===== config.mk =====
export PLATFORM = ihp-sg13g2
export DESIGN_NAME = pht_predictor
export DESIGN_NICKNAME = d
export VERILOG_FILES = /design/src/rtl/pht_predictor.sv
export SDC_FILE = /design/constraint.sdc
export NUM_CORES = 1
export LEC_CHECK = 0
export BUFFER_PORTS_ARGS = -buffer_cell sg13g2_buf_4
export CAP_MARGIN = 5
export CORE_UTILIZATION = 50
export CTS_BUF_LIST = sg13g2_buf_4 sg13g2_buf_8
export DETAILED_ROUTE_END_ITERATION = 12
export GPL_ROUTABILITY_DRIVEN = 0
export PLACE_DENSITY = 0.7
export SYNTH_ARGS = -nofsm -noshare
export SYNTH_HDL_FRONTEND = slang
export SYNTH_SLANG_ARGS = --single-unit

===== constraint.sdc =====
create_clock -name clk -period 2.2 [get_ports clk]
set_clock_uncertainty 0.05 [all_clocks]
set_input_delay 0.33 -clock clk [delete_from_list [all_inputs] [get_ports clk]]
set_output_delay 0.33 -clock clk [all_outputs]
set_load 0.01 [all_outputs]

===== src/rtl/pht_predictor.sv =====
// Global-history (gshare-style) pattern history table: 2-bit saturating counters
// indexed by PC XOR history, one registered prediction and one update per cycle.
module pht_predictor #(
    parameter int INDEX_WIDTH = 5,
    parameter int GHR_WIDTH   = 3
) (
    input  logic                   clk,
    input  logic                   rst,
    input  logic                   pred_req,
    input  logic [15:0]            pred_pc,
    output logic                   pred_valid,
    output logic                   pred_taken,
    output logic [INDEX_WIDTH-1:0] pred_index,
    input  logic                   upd_valid,
    input  logic [INDEX_WIDTH-1:0] upd_index,
    input  logic                   upd_taken,
    output logic [GHR_WIDTH-1:0]   ghr
);

    localparam int ENTRIES = 1 << INDEX_WIDTH;

    function automatic logic [1:0] ctr_next(input logic [1:0] ctr, input logic taken);
        if (taken)
            return (ctr == 2'b11) ? 2'b11 : ctr + 2'b01;
        else
            return (ctr == 2'b00) ? 2'b00 : ctr - 2'b01;
    endfunction

    function automatic logic [INDEX_WIDTH-1:0] hash_index(
        input logic [INDEX_WIDTH-1:0] pc_bits,
        input logic [GHR_WIDTH-1:0]   hist
    );
        return pc_bits ^ INDEX_WIDTH'(hist);
    endfunction

    logic [1:0]             r_pht [ENTRIES];
    logic [GHR_WIDTH-1:0]   r_ghr;
    logic                   r_pred_valid;
    logic                   r_pred_taken;
    logic [INDEX_WIDTH-1:0] r_pred_index;

    logic [INDEX_WIDTH-1:0] w_lookup_index;
    logic [1:0]             w_lookup_ctr;
    logic                   w_pc_unused;

    // Byte-offset bit and high PC bits do not participate in the hash.
    assign w_pc_unused    = ^{pred_pc[15:INDEX_WIDTH+1], pred_pc[0]};

    // Lookup reads current (pre-update) table and history: read-before-write.
    assign w_lookup_index = hash_index(pred_pc[INDEX_WIDTH:1], r_ghr);
    assign w_lookup_ctr   = r_pht[w_lookup_index];

    always_ff @(posedge clk or posedge rst) begin
        if (rst) begin
            for (int i = 0; i < ENTRIES; i++)
                r_pht[i] <= 2'b01;
        end else if (upd_valid) begin
            r_pht[upd_index] <= ctr_next(r_pht[upd_index], upd_taken);
        end
    end

    // History advances only when a branch resolves, never on prediction.
    always_ff @(posedge clk or posedge rst) begin
        if (rst)
            r_ghr <= '0;
        else if (upd_valid)
            r_ghr <= GHR_WIDTH'({r_ghr, upd_taken});
    end

    always_ff @(posedge clk or posedge rst) begin
        if (rst) begin
            r_pred_valid <= 1'b0;
            r_pred_taken <= 1'b0;
            r_pred_index <= '0;
        end else begin
            r_pred_valid <= pred_req;
            if (pred_req) begin
                r_pred_taken <= w_lookup_ctr[1];
                r_pred_index <= w_lookup_index;
            end
        end
    end

    assign pred_valid = r_pred_valid;
    assign pred_taken = r_pred_taken;
    assign pred_index = r_pred_index;
    assign ghr        = r_ghr;

endmodule


==> reports/results.ini <==
[floorplanning]
die_area_sq_um = 24700
nWellTaps = 0
initial_utilization = 0.523
die_h_microns = 157
die_x_microns = 157
coreArea_sq_um = 14300
rows = 31
io_pins = 36

[routing]
vias = 3041
avgRoutedWirePerCell_microns = 29.4
wl_microns = 13400
first_iter_violations = 204
dr.pass1.iters = 4
viasPerCell = 6.68
ant_nets = 0
drc = 0

[synthesis]
synthTopCellsByCount = 74 x dfrbpq_1, 66 x mux2_1, 55 x nand2_1, 37 x o21ai_1, 22 x nand3_1
synth-main-ff-cell = dfrbpq_1
synth_cell_types = 30
yosys.area.top_type = dfrbpq_1
syn_area_per_cell_sq_um = 19.1
seq_area_frac_synth = 0.485
syn-cell-area_sq_um = 7480
synthTopCellsByArea = dfrbpq_1 48%, mux2_1 16%, nand2_1 5.3%, o21ai_1 4.5%, mux4_1 4.1%
yosys_warnings = 1
synth_nets = 417
syn_inst = 391
synth.most_common_cell = dfrbpq_1
yosysTopAreaCellShare = 0.485
ys_ff_latch = 74

[sta]
rsz0062_at_grt = false
finalCriticalPeriod_ns = 1.91
setup_tns_ns = 0
finalSetupViolations = 0
drv_fanout = 1
worst_slew_pin_slew_ns = 0.690
final-hold-violation-count = 0
fin_ws_ns = 0.292
slew_viol_final = 0
fmax_mhz = 524
max_slew_margin = 0.725
fin_crit_sh = 0.867

[finish]
final_util = 0.573
diodes = 0
nets = 477
drive_gt1_frac = 0.112
n_fill_cell = 745
area_growth_pct = 9.44

[critical_path]
path_max_fanout = 8
required_ns = 2.36
critPathLaunchType = input port
end_kind = flop
r2r_setup_slack_ns = 0.35
cp.arrival_ns = 2.07
worstSetupPathType = input port to flop

[status]
status = finished with violations
violations = max-fanout violations

[clock_tree]
cts_buffers = 17
cts_buffer_depth = 2
clk_pin_slew_ns = 0.03
htreeDepth = 4
root_buffer = buf_4
ctsResizeCount = 0
clock-sinks = 74
cts_setup_buffers = 0
clock_latency_ns = 0.34
cts_hold_buf = 0
cts_tree = done

[run]
maxCapViolCount = 0

[power_and_ir_drop]
p_total_mw = 3.99
power_density_nw_per_um2 = 487
vdd_ir_drop_max_uv = 5350
leakage_nw = 434

[global_routing]
grt_usage = 0.0777
overflow = 0
grt_max_degree = 17
grt_pass1_wl_microns = 21400
antenna_found_initial = 0
grt_pass1_vias = 3237

[placement]
numPortBuffers = 24
dp_slack_ns = -0.0394
hpwlAfterDp_microns = 10200

[hold_path]
hold_path.class = input port to flop

==> layout make-up <==
class                           instances  area (sq um)  area share
Timing Repair Buffer                   70           737      0.0900
Multi-Input combinational cell        283          3370       0.412
Sequential cell                        74          3630       0.443
Clock buffer                           17           392      0.0479
Clock inverter                          6          32.7     0.00399
Inverter                                5          27.2     0.00333
==> logic make-up after synthesis <==
logic type | Yosys count | share of synthesized area
flip-flops | 74 | 0.485
AO/OA/AOI/OAI | 56 | 0.0732
buffers and inverters | 34 | 0.0645
AND/OR/NAND/NOR | 149 | 0.169
multiplexers | 74 | 0.201
XOR/XNOR | 4 | 0.00776
==> sequential cells by signal, indices dropped and copies added (netlist names) <==
name        flops
pred_taken      1
pred_index      5
pred_valid      1
ghr             3
r_pht          64
==> cell usage in the layout (no fill, tap or decap), types with 3 or more instances in the layout <==
master     n
nand4_1   10
buf_1     38
buf_4     27
nand2b_1  12
buf_2      4
nor2b_1   11
a21o_1     3
nand3_1   22
buf_8     18
nand2_1   55
a22oi_1    4
xnor2_1    3
nor3_1    12
a21oi_1    8
mux4_1     8
inv_1     11
dfrbpq_1  74
nor2_1    16
mux2_1    66
nor4_1     3
o21ai_1   37
and2_1     3
==> critical path, cell delays in order <==
cell and delay [ns]:
buf_4 0.11, buf_2 0.15, mux2_1 0.13, nor3_1 0.04
nor4_1 0.18, nand4_1 0.18, or2_1 0.14, o21ai_1 0.44
buf_4 0.27, o21ai_1 0.08
==> stage by stage <==
step           cells  hold slack (ns)  area [sq um]
2_1_floorplan    391            0.210          7480
3_3_place_gp     432            0.222          7760
3_5_place_dp     432            0.227          7760
4_1_cts          455            0.101          8180
5_1_grt          455           0.0874          8180
6_report         455            0.111          8180
==> metal layers <==
metal   up-vias  global-route usage  wire (microns)
Metal1     1579                   -               -
Metal4        2             0.00478             476
Metal2     1393               0.185            6680
Metal3       67               0.128            6230
Metal5        -                   0               2
==> worst paths after layout <==
path | to | start | depth (start not counted)
setup / recovery | r_pht[18] | upd_index[1] | 10
hold / removal | pred_index[0] | pred_req | 2
setup reg to reg | r_pht[18] | r_pht[0] | 8
hold reg to reg | r_pht[32] | r_pht[32] | 2
max in group asynchronous | pred_index[4] | rst | 4
min in group asynchronous | r_pht[21] | rst | 2
==> power by group <==
| group | switching [mW] | internal [mW] | total (mW) |
|---|---|---|---|
| logic | 0.305 | 0.366 | 0.671 |
| clock network | 0.379 | 0.556 | 0.936 |
| registers | 0.139 | 2.24 | 2.38 |
| total | 0.824 | 3.16 | 3.99 |
No activity file was read; power rests on OpenSTA's default activity.
